<file path="src/rtl/dff_pkg.sv">
// Shared definitions for the elastic DFF pipeline.
// Count-width helper and default reset payload.
package dff_pkg;

    localparam int DFF_RESET_VAL = 0;

    // Bits needed to hold 0..depth inclusive.
    function automatic int clog2w(input int depth);
        return $clog2(depth + 1);
    endfunction

endpackage

</file>
<file path="src/rtl/dff_pipe_stage.sv">
// One elastic pipeline stage: valid bit plus payload register.
// Payload only loads on a valid upstream word so bubbles never toggle it.
module dff_pipe_stage #(
    parameter int               WIDTH     = 8,
    parameter logic [WIDTH-1:0] RESET_VAL = '0
) (
    input  logic             clk,
    input  logic             reset_n,
    input  logic             flush,
    input  logic             up_valid,
    input  logic [WIDTH-1:0] up_data,
    input  logic             stage_ready,
    output logic             valid,
    output logic [WIDTH-1:0] data
);

    always_ff @(posedge clk or negedge reset_n) begin
        if (!reset_n) begin
            valid <= 1'b0;
            data  <= RESET_VAL;
        end else if (flush) begin
            valid <= 1'b0;
        end else if (stage_ready) begin
            valid <= up_valid;
            if (up_valid) begin
                data <= up_data;
            end
        end
    end

endmodule

</file>
<file path="src/rtl/dff_pipe.sv">
// Parametrised elastic register pipeline with valid/ready backpressure,
// bubble collapse, synchronous flush and an occupancy counter.
module dff_pipe
    import dff_pkg::*;
#(
    parameter int               WIDTH     = 8,
    parameter int               DEPTH     = 4,
    parameter logic [WIDTH-1:0] RESET_VAL = WIDTH'(DFF_RESET_VAL)
) (
    input  logic                     clk,
    input  logic                     reset_n,
    input  logic                     flush,
    input  logic                     in_valid,
    output logic                     in_ready,
    input  logic [WIDTH-1:0]         in_data,
    output logic                     out_valid,
    input  logic                     out_ready,
    output logic [WIDTH-1:0]         out_data,
    output logic [clog2w(DEPTH)-1:0] count
);

    localparam int CW = clog2w(DEPTH);

    if (DEPTH < 1) begin : g_bad_depth
        $error("dff_pipe: DEPTH must be at least 1");
    end

    logic [DEPTH-1:0] v;
    logic [DEPTH-1:0] r;
    logic [WIDTH-1:0] d [DEPTH];
    logic             in_acc;
    logic             out_acc;

    // Ready ripples from the output back to the input in the same cycle.
    always_comb begin
        logic acc;
        r   = '0;
        acc = out_ready;
        for (int k = DEPTH - 1; k >= 0; k--) begin
            acc  = !v[k] | acc;
            r[k] = acc;
        end
    end

    for (genvar k = 0; k < DEPTH; k++) begin : g_stage
        logic             up_valid;
        logic [WIDTH-1:0] up_data;

        if (k == 0) begin : g_head
            assign up_valid = in_valid;
            assign up_data  = in_data;
        end else begin : g_body
            assign up_valid = v[k-1];
            assign up_data  = d[k-1];
        end

        dff_pipe_stage #(
            .WIDTH     (WIDTH),
            .RESET_VAL (RESET_VAL)
        ) u_stage (
            .clk         (clk),
            .reset_n     (reset_n),
            .flush       (flush),
            .up_valid    (up_valid),
            .up_data     (up_data),
            .stage_ready (r[k]),
            .valid       (v[k]),
            .data        (d[k])
        );
    end

    assign in_ready  = r[0] & !flush;
    assign out_valid = v[DEPTH-1] & !flush;
    assign out_data  = d[DEPTH-1];
    assign in_acc    = in_valid & in_ready;
    assign out_acc   = out_valid & out_ready;

    always_ff @(posedge clk or negedge reset_n) begin
        if (!reset_n) begin
            count <= '0;
        end else if (flush) begin
            count <= '0;
        end else if (in_acc & !out_acc) begin
            count <= count + CW'(1);
        end else if (out_acc & !in_acc) begin
            count <= count - CW'(1);
        end
    end

endmodule

</file>
<file path="config.mk">
export PLATFORM = asap7
export DESIGN_NAME = dff_pipe
export DESIGN_NICKNAME = d
export VERILOG_FILES = /design/src/rtl/dff_pkg.sv /design/src/rtl/dff_pipe_stage.sv /design/src/rtl/dff_pipe.sv
export SDC_FILE = /design/constraint.sdc
export NUM_CORES = 1
export LEC_CHECK = 0
export BUFFER_PORTS_ARGS = -buffer_cell BUFx2_ASAP7_75t_R
export CAP_MARGIN = 20
export CORE_ASPECT_RATIO = 1.5
export CORE_MARGIN = 3
export CORE_UTILIZATION = 60
export CORNER = TC
export CTS_BUF_LIST = BUFx2_ASAP7_75t_R
export CTS_CLUSTER_DIAMETER = 30
export DETAILED_ROUTE_END_ITERATION = 10
export HOLD_SLACK_MARGIN = 3.0
export PLACE_DENSITY = 0.84
export REMOVE_ABC_BUFFERS = 1
export SLEW_MARGIN = 20
export SYNTH_ARGS = -nofsm -noshare
export SYNTH_HDL_FRONTEND = slang
export SYNTH_HIERARCHICAL = 1
export SYNTH_MINIMUM_KEEP_SIZE = 0
export SYNTH_SLANG_ARGS = --single-unit
</file>
<file path="constraint.sdc">
# times in ps, capacitances in fF
create_clock -name clk -period 320 [get_ports clk]
set_clock_uncertainty 20 [all_clocks]
set_input_delay 80 -clock clk [delete_from_list [all_inputs] [get_ports clk]]
set_output_delay 80 -clock clk [all_outputs]
set_load 1 [all_outputs]
</file>
<file path="asap7_excerpts/config.mk">
# Excerpt of asap7/config.mk
# A value set with ?= is a default, which the design's own settings replace.
export DONT_USE_CELLS          = *x1p*_ASAP7* *xp*_ASAP7*
export DONT_USE_CELLS          += SDF* ICG*
export IO_PLACER_H             ?= M4
export IO_PLACER_V             ?= M5
export PLACE_DENSITY ?= 0.60
export MIN_ROUTING_LAYER       ?= M2
export MIN_CLK_ROUTING_LAYER   ?= M4
export MAX_ROUTING_LAYER       ?= M7
</file>
<file path="asap7_excerpts/tech.lef">
# Excerpt of asap7/lef/asap7_tech_1x_201209.lef
LAYER M1
  TYPE ROUTING ;
  DIRECTION VERTICAL ;
  PITCH 0.036 ;
  WIDTH 0.018 ;
END M1
LAYER M2
  TYPE ROUTING ;
  DIRECTION HORIZONTAL ;
  WIDTH 0.018 ;
  PITCH 0.045 0.036 ;
END M2
LAYER M3
  TYPE ROUTING ;
  DIRECTION VERTICAL ;
  PITCH 0.036 ;
  WIDTH 0.018 ;
END M3
LAYER M4
  TYPE ROUTING ;
  DIRECTION HORIZONTAL ;
  PITCH 0.048 ;
  WIDTH 0.024 ;
END M4
LAYER M5
  TYPE ROUTING ;
  DIRECTION VERTICAL ;
  PITCH 0.048 ;
  WIDTH 0.024 ;
END M5
LAYER M6
  TYPE ROUTING ;
  DIRECTION HORIZONTAL ;
  PITCH 0.064 ;
  WIDTH 0.032 ;
END M6
LAYER M7
  TYPE ROUTING ;
  DIRECTION VERTICAL ;
  PITCH 0.064 ;
  WIDTH 0.032 ;
  TYPE ROUTING ;
  DIRECTION VERTICAL ;
END M7
# Excerpt of asap7/lef/asap7sc7p5t_28_R_1x_220121a.lef
SITE asap7sc7p5t
  CLASS CORE ;
  SIZE 0.054 BY 0.270 ;
END asap7sc7p5t
</file>
<file path="asap7_excerpts/setRC.tcl">
# Excerpt of asap7/setRC.tcl
# Resistance in kohm and capacitance in fF, per um of wire. Final timing uses extracted values instead.
set_layer_rc -layer M2 -resistance 4.62311E-02 -capacitance 1.84542E-01
set_layer_rc -layer M3 -resistance 3.63251E-02 -capacitance 1.53955E-01
set_layer_rc -layer M4 -resistance 2.03083E-02 -capacitance 1.89434E-01
set_layer_rc -layer M5 -resistance 1.93005E-02 -capacitance 1.71593E-01
set_layer_rc -layer M6 -resistance 1.18619E-02 -capacitance 1.76146E-01
set_layer_rc -layer M7 -resistance 1.25311E-02 -capacitance 1.47030E-01
set_wire_rc -signal -resistance 3.23151E-02 -capacitance 1.73323E-01
set_wire_rc -clock -resistance 5.13971E-02 -capacitance 1.44549E-01
</file>
<file path="asap7_excerpts/cells.lib">
/* An excerpt, not the whole library; the values are those that the flow read. Cells: for some kinds
   of gate, the type with the most instances after synthesis of run 1. Some cells of the worst setup
   path after synthesis of run 1 are included. Delay tables are given for some arcs of that path.
   Further tables are examples, with their first few index points only. Units and nominal
   conditions, the same in each file, are given once. Everything else is left out. */
/* asap7/lib/NLDM/asap7sc7p5t_INVBUF_RVT_TT_nldm_220122.lib.gz */
library (asap7sc7p5t_INVBUF_RVT_TT_nldm_211120) {
  delay_model : table_lookup;
  capacitive_load_unit (1,ff);
  leakage_power_unit : "1pW";
  time_unit : "1ps";
  voltage_unit : "1V";
  nom_temperature : 25;
  nom_voltage : 0.7;
  operating_conditions (PVT_0P7V_25C) {
    process : 1;
    temperature : 25;
    voltage : 0.7;
  }
  cell (INVx1_ASAP7_75t_R) {
    area : 0.04374;
    leakage_power () {
      value : 51.1588;
    }
    pin (Y) {
      direction : output;
      function : "!A";
      max_capacitance : 46.08;
    }
    pin (A) {
      direction : input;
      capacitance : 0.619928;
    }
  }
}
/* asap7/lib/NLDM/asap7sc7p5t_OA_RVT_TT_nldm_211120.lib.gz */
library (asap7sc7p5t_OA_RVT_TT_nldm_211120) {
  power_lut_template (power_template_7x7_x1) {
    variable_1 : input_transition_time;
    variable_2 : total_output_net_capacitance;
  }
  cell (OA21x2_ASAP7_75t_R) {
    area : 0.10206;
    leakage_power () {
      value : 177.822;
    }
    pin (Y) {
      direction : output;
      function : "(A1 * B) + (A2 * B)";
      max_capacitance : 92.16;
      internal_power () {
        related_pin : "B";
        when : "(!A1 * A2)";
        rise_power (power_template_7x7_x1) {
          index_1 ("5, 10");
          index_2 ("1.44, 2.88, 5.76");
          values ( \
            "0.171632, 0.179926, 0.188341", \
            "0.167973, 0.176017, 0.184647" \
          );
        }
      }
    }
    pin (A1) {
      direction : input;
      capacitance : 0.554684;
    }
    pin (A2) {
      direction : input;
      capacitance : 0.584891;
    }
    pin (B) {
      direction : input;
      capacitance : 0.572654;
    }
  }
}
/* asap7/lib/NLDM/asap7sc7p5t_SEQ_RVT_TT_nldm_220123.lib */
library (asap7sc7p5t_SEQ_RVT_TT_nldm_220123) {
  power_lut_template (passive_power_template_7x1) {
    variable_1 : input_transition_time;
  }
  cell (DFFASRHQNx1_ASAP7_75t_R) {
    area : 0.37908;
    leakage_power () {
      value : 288.555;
    }
    pin (QN) {
      direction : output;
      function : "IQN";
      max_capacitance : 46.08;
    }
    pin (CLK) {
      direction : input;
      capacitance : 0.462899;
      internal_power () {
        when : "(!D * !RESETN * !SETN * !QN)";
        rise_power (passive_power_template_7x1) {
          index_1 ("5, 10");
          values ( \
            "0.267014, 0.264108" \
          );
        }
      }
    }
    pin (D) {
      direction : input;
      capacitance : 0.561679;
    }
    pin (RESETN) {
      direction : input;
      capacitance : 0.73979;
    }
    pin (SETN) {
      direction : input;
      capacitance : 1.07945;
    }
    ff (IQN,IQNN) {
      clear : "!SETN";
      clocked_on : "CLK";
      next_state : "!D";
      preset : "!RESETN";
    }
  }
}
/* asap7/lib/NLDM/asap7sc7p5t_SIMPLE_RVT_TT_nldm_211120.lib.gz */
library (asap7sc7p5t_SIMPLE_RVT_TT_nldm_211120) {
  lu_table_template (delay_template_7x7_x1) {
    variable_1 : input_net_transition;
    variable_2 : total_output_net_capacitance;
  }
  cell (AND5x1_ASAP7_75t_R) {
    area : 0.11664;
    pin (Y) {
      direction : output;
      function : "(A * B * C * D * E)";
      max_capacitance : 368.64;
      timing () {
        related_pin : "D";
        timing_sense : positive_unate;
        timing_type : combinational;
        cell_fall (delay_template_7x7_x1) {
          index_1 ("5, 10, 20, 40, 80, 160, 320");
          index_2 ("5.76, 11.52, 23.04, 46.08, 92.16, 184.32, 368.64");
          values ( \
            "38.6849, 57.5377, 94.9687, 169.646, 318.963, 617.448, 1214.11", \
            "40.3891, 59.2371, 96.6634, 171.354, 320.664, 619.146, 1215.81", \
            "44.0862, 62.9401, 100.368, 175.062, 324.373, 622.848, 1219.52", \
            "50.9371, 69.7946, 107.215, 181.933, 331.225, 629.622, 1226.42", \
            "61.7579, 80.5831, 118.035, 192.723, 342.049, 640.449, 1237.2", \
            "76.5912, 95.4756, 132.959, 207.727, 356.95, 655.417, 1252.15", \
            "97.1397, 116.154, 153.62, 228.429, 377.706, 676.205, 1272.92" \
          );
        }
      }
    }
    pin (A) {
      direction : input;
      capacitance : 0.515454;
    }
    pin (B) {
      direction : input;
      capacitance : 0.467662;
    }
    pin (C) {
      direction : input;
      capacitance : 0.466734;
    }
    pin (D) {
      direction : input;
      capacitance : 0.468173;
    }
    pin (E) {
      direction : input;
      capacitance : 0.505024;
    }
  }
  cell (OR3x1_ASAP7_75t_R) {
    area : 0.08748;
    leakage_power () {
      value : 98.7865;
    }
    pin (Y) {
      direction : output;
      function : "(A) + (B) + (C)";
      max_capacitance : 46.08;
    }
    pin (A) {
      direction : input;
      capacitance : 0.591509;
    }
    pin (B) {
      direction : input;
      capacitance : 0.553062;
    }
    pin (C) {
      direction : input;
      capacitance : 0.553348;
    }
  }
  cell (OR4x1_ASAP7_75t_R) {
    area : 0.10206;
    pin (Y) {
      direction : output;
      function : "(A) + (B) + (C) + (D)";
      max_capacitance : 46.08;
      timing () {
        related_pin : "D";
        timing_sense : positive_unate;
        timing_type : combinational;
        cell_fall (delay_template_7x7_x1) {
          index_1 ("5, 10, 20, 40, 80, 160, 320");
          index_2 ("0.72, 1.44, 2.88, 5.76, 11.52, 23.04, 46.08");
          values ( \
            "36.674, 40.7448, 47.3437, 58.3922, 78.1093, 115.792, 190.54", \
            "37.6846, 41.7428, 48.3407, 59.393, 79.099, 116.809, 191.546", \
            "39.549, 43.6281, 50.2253, 61.2706, 80.98, 118.685, 193.412", \
            "42.9612, 47.0284, 53.5922, 64.6341, 84.3385, 122.039, 196.768", \
            "47.8582, 52.0525, 58.8766, 70.0989, 89.9795, 127.712, 202.461", \
            "54.7942, 59.236, 66.3184, 77.8726, 98.0583, 136.125, 210.858", \
            "65.7483, 70.5089, 78.165, 90.1969, 110.737, 148.931, 224.166" \
          );
        }
      }
    }
    pin (A) {
      direction : input;
      capacitance : 0.596175;
    }
    pin (B) {
      direction : input;
      capacitance : 0.551855;
    }
    pin (C) {
      direction : input;
      capacitance : 0.547777;
    }
    pin (D) {
      direction : input;
      capacitance : 0.567232;
    }
  }
}
</file>
-- Word level (Yosys, flattened, before mapping)
Index checks and enable logic that the tools add are counted.
- shift operators: 0
- equal/unequal tests: 0
- mux-type cells: 11
- div/mod/pow operators: 0
- add/subtract/negate cells: 2
- order comparisons: 0
- bitwise gates (word level): 11
- reductions and logical operators: 16
- $mul: 0
- operators with widths (operator ; number):
    3-bit AND reduction ; 4
    3-bit two-way mux ; 3
    1-bit two-way mux ; 8
    2-bit nonzero test ; 4
    1-bit logical NOT ; 7
    1-bit AND ; 6
    1-bit OR ; 4
    3-bit by 1-bit adder with 3-bit output (second input constant) ; 1
    3-bit nonzero test ; 1
    3-bit by 1-bit subtractor with 3-bit output (second input constant) ; 1
    1-bit NOT ; 1
- input bits: 13
- register bits after elaboration: 39
- memories: 0
- output and inout bits: 13
- logic and storage cells: 49
- bits in latches: 0
- bits in read-only memories: 0
- memory bits (writable): 0

-- Longest topological paths before layout
Gate-level depths: netlist of run 1.
- depth in word-level cells: 12
- gate-level depth with buffers: 7

-- Cells and area by module
The synthesis of run 1 kept the hierarchy.
- by module, submodules not included (module ; cells an instance ; times used ; seq. area each (µm²) ; area an instance (µm²)):
    dff_pipe_stage ; 40 ; 4 ; 3.412 ; 5.934
    dff_pipe ; 50 ; 1 ; 1.137 ; 5.497

-- Worst setup path before layout of run 1
Ideal clock, no wire load.
- path type: reg2reg
- start point: reg g_stage[1].u_stage.valid
- end point: reg count[2]
- buffers on the path: 0
- setup slack: 46.2 ps
- cell stages (with the launch flop): 7
- arrival time: 231.3 ps
- period minus slack after synthesis: 273.8 ps
- library setup time: 22.5 ps
- cells stage by stage: DFFASRHQNx1 INVx1 NAND3x1 OR3x2 AND5x1 OR4x1 NAND2x1
- cells in the longest elaborated chain, start to end: 8
- elaborated cells between the ends (all ways): 11
- those cells by class: 2 x mux; 6 x bitwise; 3 x reduce/logical
- RTL lines (item ; RTL line ; RTL):
    start: declaration ; dff_pipe_stage.sv:13 ; output logic valid,
    start signal: assignment ; dff_pipe_stage.sv:24 ; valid <= up_valid;
    1-bit logical NOT * ; dff_pipe.sv:40 ; acc = !v[k] | acc;
    1-bit OR * (2 in series) ; dff_pipe.sv:40 ;
    via r[0] ; dff_pipe.sv:29 ; logic [DEPTH-1:0] r;
    1-bit AND * ; dff_pipe.sv:72 ; assign in_ready = r[0] & !flush;
    1-bit AND * ; dff_pipe.sv:75 ; assign in_acc = in_valid & in_ready;
    1-bit AND / 1-bit logical NOT (equally long branches) ; dff_pipe.sv:83, dff_pipe.sv:85 ;
    3-bit two-way mux / 1-bit AND (equally long branches) ; dff_pipe.sv:83, dff_pipe.sv:85 ;
    3-bit two-way mux / 3-bit nonzero test (equally long branches) ; n/a ;
    end signal: assignment ; dff_pipe.sv:84 ; count <= count + CW'(1);
    end signal: assignment ; dff_pipe.sv:86 ; count <= count - CW'(1);
    end: declaration ; dff_pipe.sv:19 ; output logic [clog2w(DEPTH)-1:0] count
The timed path passes the listed nets; every way through them passes the cells marked *.
A chain may end at the register's enable or synchronous reset.

-- Worst setup path in the final report of run 1
- start point: reg g_stage[2].u_stage.valid
- end point: out in_ready
- cells in the longest elaborated chain, start to end: 5
- RTL lines (item ; RTL line ; RTL):
    start: declaration ; dff_pipe_stage.sv:13 ;
    start signal: assignment ; dff_pipe_stage.sv:24 ;
    1-bit logical NOT ; dff_pipe.sv:40 ;
    1-bit OR (3 in series) ; dff_pipe.sv:40 ;
    1-bit AND ; dff_pipe.sv:72 ;
    end: declaration ; dff_pipe.sv:14 ; output logic in_ready,
No other way between the ends.

-- Cells and area after synthesis of run 1, for the excerpt's cell types
- cells by type (library cell ; number ; total area (µm²)):
    INVx1 ; 43 ; 1.881
    DFFASRHQNx1 ; 39 ; 14.784
    OA21x2 ; 37 ; 3.776
    OR3x1 ; 36 ; 3.149
    AND5x1 ; 1 ; 0.117
    OR4x1 ; 1 ; 0.102
    types not in the excerpt (20) ; 53 ; 5.424
    total ; 210 ; 29.233

-- Worst setup path after synthesis of run 1, arc by arc
Ideal clock, no wire load.
- path type: reg2reg
- launch clock arrival: 0.0 ps
- arcs (library cell ; timing arc ; edge in and out ; slew at the input (ps) ; load (fF) ; arc delay (ps)):
    DFFASRHQNx1 ; CLK to QN ; rise to fall ; 0.0 ; 1.17 ; 54.3
    INVx1 ; A to Y ; fall to rise ; 25.3 ; 4.84 ; 30.8
    NAND3x1 ; B to Y ; rise to fall ; 46.4 ; 1.12 ; 16.5
    OR3x2 ; C to Y ; fall to fall ; 19.8 ; 2.89 ; 42.3
    AND5x1 ; D to Y ; fall to fall ; 19.6 ; 2.37 ; 32.8
    OR4x1 ; D to Y ; fall to fall ; 20.1 ; 0.95 ; 40.9
    NAND2x1 ; A to Y ; fall to rise ; 16.0 ; 0.56 ; 13.6
- arrival time: 231.3 ps
- required time: 277.5 ps
- setup slack: 46.2 ps

==> results of run 1 <==
[final cells by class]
cell class,count,area [um2],area share
Tie cell,39,1.71,0.0490
Multi-Input combinational cell,116,11.7,0.337
Inverter,44,2.01,0.0578
Clock inverter,2,0.146,0.00419
Timing Repair Buffer,30,2.27,0.0653
Clock buffer,6,0.437,0.0126
Sequential cell,39,14.8,0.424
Tap cell,60,1.75,0.0502
[where the power goes]
part	leakage, nW	total [W]	internal [W]	switching (W)
clock network	0.563	0.0000676	0.0000213	0.0000462
logic	14.7	0.0000915	0.0000459	0.0000455
registers	7.04	0.000169	0.000159	0.0000106
[worst paths after layout]
| kind | endpoint | depth (start not counted) | from |
|---|---|---|---|
| worst min-delay path | g_stage[3].u_stage/data[1] | 1 | reset_n |
| worst max register to register | count[2] | 7 | g_stage[1].u_stage/valid |
| max in group asynchronous | g_stage[0].u_stage/valid | 1 | reset_n |
| worst min register to register | g_stage[3].u_stage/data[0] | 2 | g_stage[3].u_stage/data[0] |
| min in group clk | count[2] | 3 | flush |
| worst max-delay path | in_ready | 5 | g_stage[2].u_stage/valid |
[routing by layer]
| metal | track usage | part of all wire | wire, um |
|---|---|---|---|
| M7 | 0 | 0 | 0 |
| M6 | 0 | 0 | 0 |
| M5 | 0.0107 | 0.026 | 13 |
| M4 | 0.0213 | 0.11 | 54 |
| M3 | 0.0764 | 0.51 | 252 |
| M2 | 0.0690 | 0.35 | 172 |
[repair_timing]
item,4_1_cts,5_1_grt
hold endpoints to repair,0,0
gates resized for setup,4,2
setup endpoints to repair,1,1
setup buffers,4,0
[cell families after synthesis]
kind of cell / count (synthesis) / synth area share
AND/OR/NAND/NOR: 72 / 0.241
buffers and inverters: 50 / 0.0858
AO/OA/AOI/OAI: 44 / 0.160
flip-flops: 39 / 0.506
other: 5 / 0.00748
[sequential cells by signal (all words and copies together), names as in the netlist]
name and flops:
g_stage.u_stage/data 32, g_stage.u_stage/valid 4, count 3
[synth_stat cells (all sizes together) (2+ instances only)]
library cell	n
NOR2	12
OR2	2
AND3	4
AND2	2
NAND2	10
TIEHI	5
OR3	37
OA21	37
OA211	4
DFFASRHQN	39
BUF	6
INV	44
[through the flow]
stage | worst slack [ps] | hold slack, ps | setup TNS [ps] | utilization
floorplan | 44.1 | 38.8 | 0 | -
global placement | 25.8 | 51.5 | 0 | 0.736
detailed placement | 23.3 | 52.0 | 0 | 0.736
CTS | 3.28 | 33.9 | 0 | 0.758
global route | -3.35 | 31.0 | -3.35 | 0.758
finish | 6.68 | 30.1 | 0 | 0.758
[worst max-delay path, cell delays in order, from the launching register on]
cell and delay, ps:
DFFASRHQNx1_ASAP7_75t_R 71, INVx2_ASAP7_75t_R 13, AND3x1_ASAP7_75t_R 27, AO31x2_ASAP7_75t_R 25, INVx2_ASAP7_75t_R 7, BUFx3_ASAP7_75t_R 17
==> results.md, run 1 <==
- Growth of design area from synthesis to finish: 19.2%
- Fin crit period: 313 ps
- Number of hold violations in the final report: 0
- Number of buffers inserted during clock tree synthesis: 5
- Post-Syn Instances: 210
- Number of design rule violations left after detail routing: 0
- Final Instance Area: 34.8 um2
- Hold WC Path Type: input pin to async pin
- Cell type with the largest total area after synthesis: DFFASRHQNx1_ASAP7_75t_R
- Starting Density: 0.637
- Layout Nets: 288
- Total overflow reported by the global router: 0
- Cell total after placement: 324
- Max-cap viol count: 0
- Die Y-Extent: 14.5 um
- Setup repair after global routing missed its margin: true
- Die Outline Area: 170 um2
- Final slew viol count: 0
- Antenna Cells: 0
- Post-synthesis async set-or-reset flop share: 1.00
- Fraction of final layout cells sized beyond drive strength 1: 0.362
- Seq cells post-synth: 39
- Half-perimeter wire length after placement: 375 um
- Worst setup EP type: primary output
- Placeable core region: 45.9 um2
- Sequential cell area fraction in the yosys report: 0.506
- Final Routed Wirelength: 492 um
- Wire length per cell after detailed routing: 1.46 um
- TritonCTS clock tree: built
- Status: finished clean
- Crit start category: flop
- H-Tree Depth: 2
- Largest net degree at the start of global routing: 41
- Number of warning messages in the yosys log: 36
- CP Max Fanout: 2
- Synthesized area divided by synthesized cell count: 0.139 um2
- Die X-Extent: 11.7 um
- Total power after layout: 0.000328 W
- Synthesized area: 29.2 um2
- Clock Latency Late Sink: 53 ps
- Final cycle utilization of the critical path: 0.979
- Number of core rows: 30
- P per Cell Area: 9420 mW/mm2
- Post-CTS clock slew at the launch and capture registers of the worst setup and hold paths: 35 ps
- Buffer type at the clock tree root: BUFx2_ASAP7_75t_R
- Count of placed standard cells in the final layout, fillers left out: 336
- Placed Instance Area: 33.8 um2
- Cell leakage power: 22.3 nW
- Post-synth top area share: 0.506
- I/O pin count: 26
- Worst path required time: 220 ps
- Number of global-route vias before repair: 1,909
- Drt via density: 5.67
- Relative slew margins: 0.473
- Gp weighted congestion: 0.498
- Top library cells by usage in the layout, fill and taps aside: DFFASRHQNx1_ASAP7_75t_R, TIEHIx1_ASAP7_75t_R, INVx1_ASAP7_75t_R
- Worst slew pin tran: 169 ps
- Register-to-register path setup slack: 30 ps
- Max Fclk: 3190 MHz
- Global-route wire length before repair: 828 um
- Number of library cell types mapped by synthesis: 26
- DRC marker count from the first detailed-route iteration: 79
- Total of hold buffers inserted after clock tree synthesis: 0
- WS Path Type: flop to primary output
- Deepest clock path buffer count: 2
- Total via count in the routed design: 1,906
- Leading register cell type out of synthesis: DFFASRHQNx1_ASAP7_75t_R
- Arrival time reported for the critical path endpoint: 213 ps
- Port Buf Inserts: 25
- ANT nets after route: 0
- Max rail drop VDD: 4.87 mV
- Number of sinks on the clock net: 39
- Leading post-synthesis cells by cell area: DFFASRHQNx1_ASAP7_75t_R, OA21x2_ASAP7_75t_R, OR3x1_ASAP7_75t_R
- Setup violations, final: 0
- DR pass1 iterations: 2
- Fillcell total: 271
- Global-route usage over all layers: 0.0365
(Power assumes the default switching activity.)
==> inputs of run 2 (changes only) <==
==> constraint.sdc (replaced) <==
# times in ps, capacitances in fF
create_clock -name clk -period 320 [get_ports clk]
set_clock_uncertainty 20 [all_clocks]
set_input_delay 32 -clock clk [delete_from_list [all_inputs] [get_ports clk]]
set_output_delay 32 -clock clk [all_outputs]
set_load 1 [all_outputs]
==> run 2 against run 1 <==
  * Die area unchanged
  * Register-to-register slack worse by 3 ps
  * Largest cell class unchanged
  * Routed wire length up 2.8%
  * Non-clock buffer count up 12
  * Via count up 3.0%
  * Core utilization up 1.6 points
  * Combinational power up 2%
  * Critical path depth unchanged
  * Clock-buffer cell count down 1
  * Cell area up 2.1%
  * Power up 0.19%
==> results.md, run 2 (synthesized netlist as in run 1, its figures left out) <==
- Cell total after placement: 324 (unchanged)
- Number of core rows: 30 (unchanged)
- Wire length per cell after detailed routing: 1.45 um (-0.70%)
- Max Fclk: 3360 MHz (+5.3%)
- Number of sinks on the clock net: 39 (unchanged)
- Placeable core region: 45.9 um2 (unchanged)
- Number of global-route vias before repair: 1,781 (-6.7%)
- Largest net degree at the start of global routing: 41 (unchanged)
- P per Cell Area: 9250 mW/mm2 (-1.8%)
- Number of buffers inserted during clock tree synthesis: 5 (unchanged)
- Clock Latency Late Sink: 53 ps (about the same)
- Placed Instance Area: 33.8 um2 (unchanged)
- Global-route usage over all layers: 0.0370 (+0.000408)
- Worst setup startpoint: g_stage[1].u_stage/valid
- Number of design rule violations left after detail routing: 0 (unchanged)
- Post-CTS clock slew at the launch and capture registers of the worst setup and hold paths: 35 ps (about the same)
- Setup violations, final: 0 (unchanged)
- Setup repair after global routing missed its margin: false
- Fin crit period: 298 ps (-15.8 ps)
- Max rail drop VDD: 4.45 mV (-8.7%)
- Crit start category: flop
- Largest registers: g_stage.u_stage/data (32), g_stage.u_stage/valid (4), count (3)
- Port Buf Inserts: 25 (unchanged)
- Starting Density: 0.637 (unchanged)
- TritonCTS clock tree: built
- Relative slew margins: 0.623 (+0.150)
- Worst path required time: 268 ps (+48 ps)
- Hold WC Path Type: input pin to flop
- Critical hold path startpoint: out_ready
- Drt via density: 5.64 (-0.51%)
- Top library cells by usage in the layout, fill and taps aside: BUFx2_ASAP7_75t_R, INVx1_ASAP7_75t_R, DFFASRHQNx1_ASAP7_75t_R, TIEHIx1_ASAP7_75t_R, OA21x2_ASAP7_75t_R
- CP Max Fanout: 5 (+3)
- DRC marker count from the first detailed-route iteration: 56 (-29%)
- I/O pin count: 26 (unchanged)
- Half-perimeter wire length after placement: 365 um (-2.7%)
- Post-cts resize count: 0 (-4)
- Post-CTS setup repair buffer count: 0 (-4)
- Deepest clock path buffer count: 2 (unchanged)
- Total of hold buffers inserted after clock tree synthesis: 16 (+16)
- Post-Place Setup Slack: 34.3 ps (+11.0 ps)
- Layout Nets: 300 (+4.2%)
- Number of hold violations in the final report: 0 (unchanged)
- Setup WS post-layout: 22.5 ps (+15.8 ps)
- Status: finished clean
- Fraction of final layout cells sized beyond drive strength 1: 0.372 (+0.00921)
- Max-cap viol count: 0 (unchanged)
- Antenna Cells: 0 (unchanged)
- Post-Route Setup TNS: 0 ps (unchanged)
- Largest Register: g_stage.u_stage/data
- Final cycle utilization of the critical path: 0.930 (-0.0494)
- Growth of design area from synthesis to finish: 21.6%
- Count of placed standard cells in the final layout, fillers left out: 348 (+3.6%)
- Die Outline Area: 170 um2 (unchanged)
- Most common cell after layout, fill and taps aside: BUFx2_ASAP7_75t_R
- Total via count in the routed design: 1,964 (+3.0%)
- Final Core Density: 0.774 (+0.0156)
- Gp weighted congestion: 0.491 (-1.4%)
- Final Routed Wirelength: 506 um (+2.8%)
- Cell leakage power: 22.6 nW (+1.3%)
- Die X-Extent: 11.7 um (unchanged)
- DR pass1 iterations: 2 (unchanged)
- Buffer type at the clock tree root: BUFx2_ASAP7_75t_R
- Max FFs per register: 32 (unchanged)
- H-Tree Depth: 2 (unchanged)
- Worst slew pin tran: 121 ps (-47.9 ps)
- Total overflow reported by the global router: 0 (unchanged)
- Global-route wire length before repair: 828 um (unchanged)
- Startpoint of the most critical register-to-register path: g_stage[3].u_stage/valid
- Worst setup EP type: primary output
- Final Instance Area: 35.5 um2 (+2.1%)
- WS Path Type: flop to primary output
- ANT nets after route: 0 (unchanged)
- Arrival time reported for the critical path endpoint: 246 ps (+32 ps)
- Final slew viol count: 0 (unchanged)
- Die Y-Extent: 14.5 um (unchanged)
-- run 2: metrics by stage --
step / hold WS, ps / total power (W)
after floorplan: -9.16 / 0.000238
after global placement: 47.7 / 0.000263
after detailed placement: 47.5 / 0.000264
after CTS: 6.73 / 0.000332
after global routing: 6.51 / 0.000342
final: 8.78 / 0.000329
-- run 2: cell type report --
type | instances | area (um2)
Tie cell | 39 | 1.71
Tap cell | 60 | 1.75
Clock buffer | 5 | 0.365
Inverter | 44 | 1.94
Clock inverter | 3 | 0.204
Sequential cell | 39 | 14.8
Timing Repair Buffer | 42 | 3.08
Fill cell | 237 | 10.4
Multi-Input combinational cell | 116 | 11.7
-- run 2: layer usage --
metal	track usage	wire, um	up-vias
M7	0	0	-
M5	0.0114	14	0
M4	0.0225	60	16
M6	0	0	0
M3	0.0726	248	87
M2	0.0740	183	1073
M1	-	-	788
-- run 2: path summary, 6_finish.rpt --
path / end / slack (ps) / cells after the start
setup reg to reg: count[2] / 27 / 6
max in group asynchronous: g_stage[1].u_stage/data[6] / 176 / 6
setup / recovery: in_ready / 22 / 5
hold / removal: g_stage[0].u_stage/valid / 9 / 4
min in group asynchronous: count[2] / 15 / 5
hold reg to reg: g_stage[1].u_stage/data[5] / 49 / 2
-- run 2: power breakdown --
group / switching (W) / total (W) / leakage [nW] / internal [W]
Sequential: 0.0000107 / 0.000169 / 7.04 / 0.000158
Combinational: 0.0000458 / 0.0000933 / 15.0 / 0.0000475
Clock: 0.0000474 / 0.0000664 / 0.546 / 0.0000191
Total: 0.000104 / 0.000329 / 22.6 / 0.000225
-- run 2: worst max-delay path: stages (launching register included) --
cell,delay (ps)
DFFASRHQNx1_ASAP7_75t_R,66
INVx1_ASAP7_75t_R,32
AND3x1_ASAP7_75t_R,34
AO31x2_ASAP7_75t_R,29
INVx1_ASAP7_75t_R,10
BUFx2_ASAP7_75t_R,20
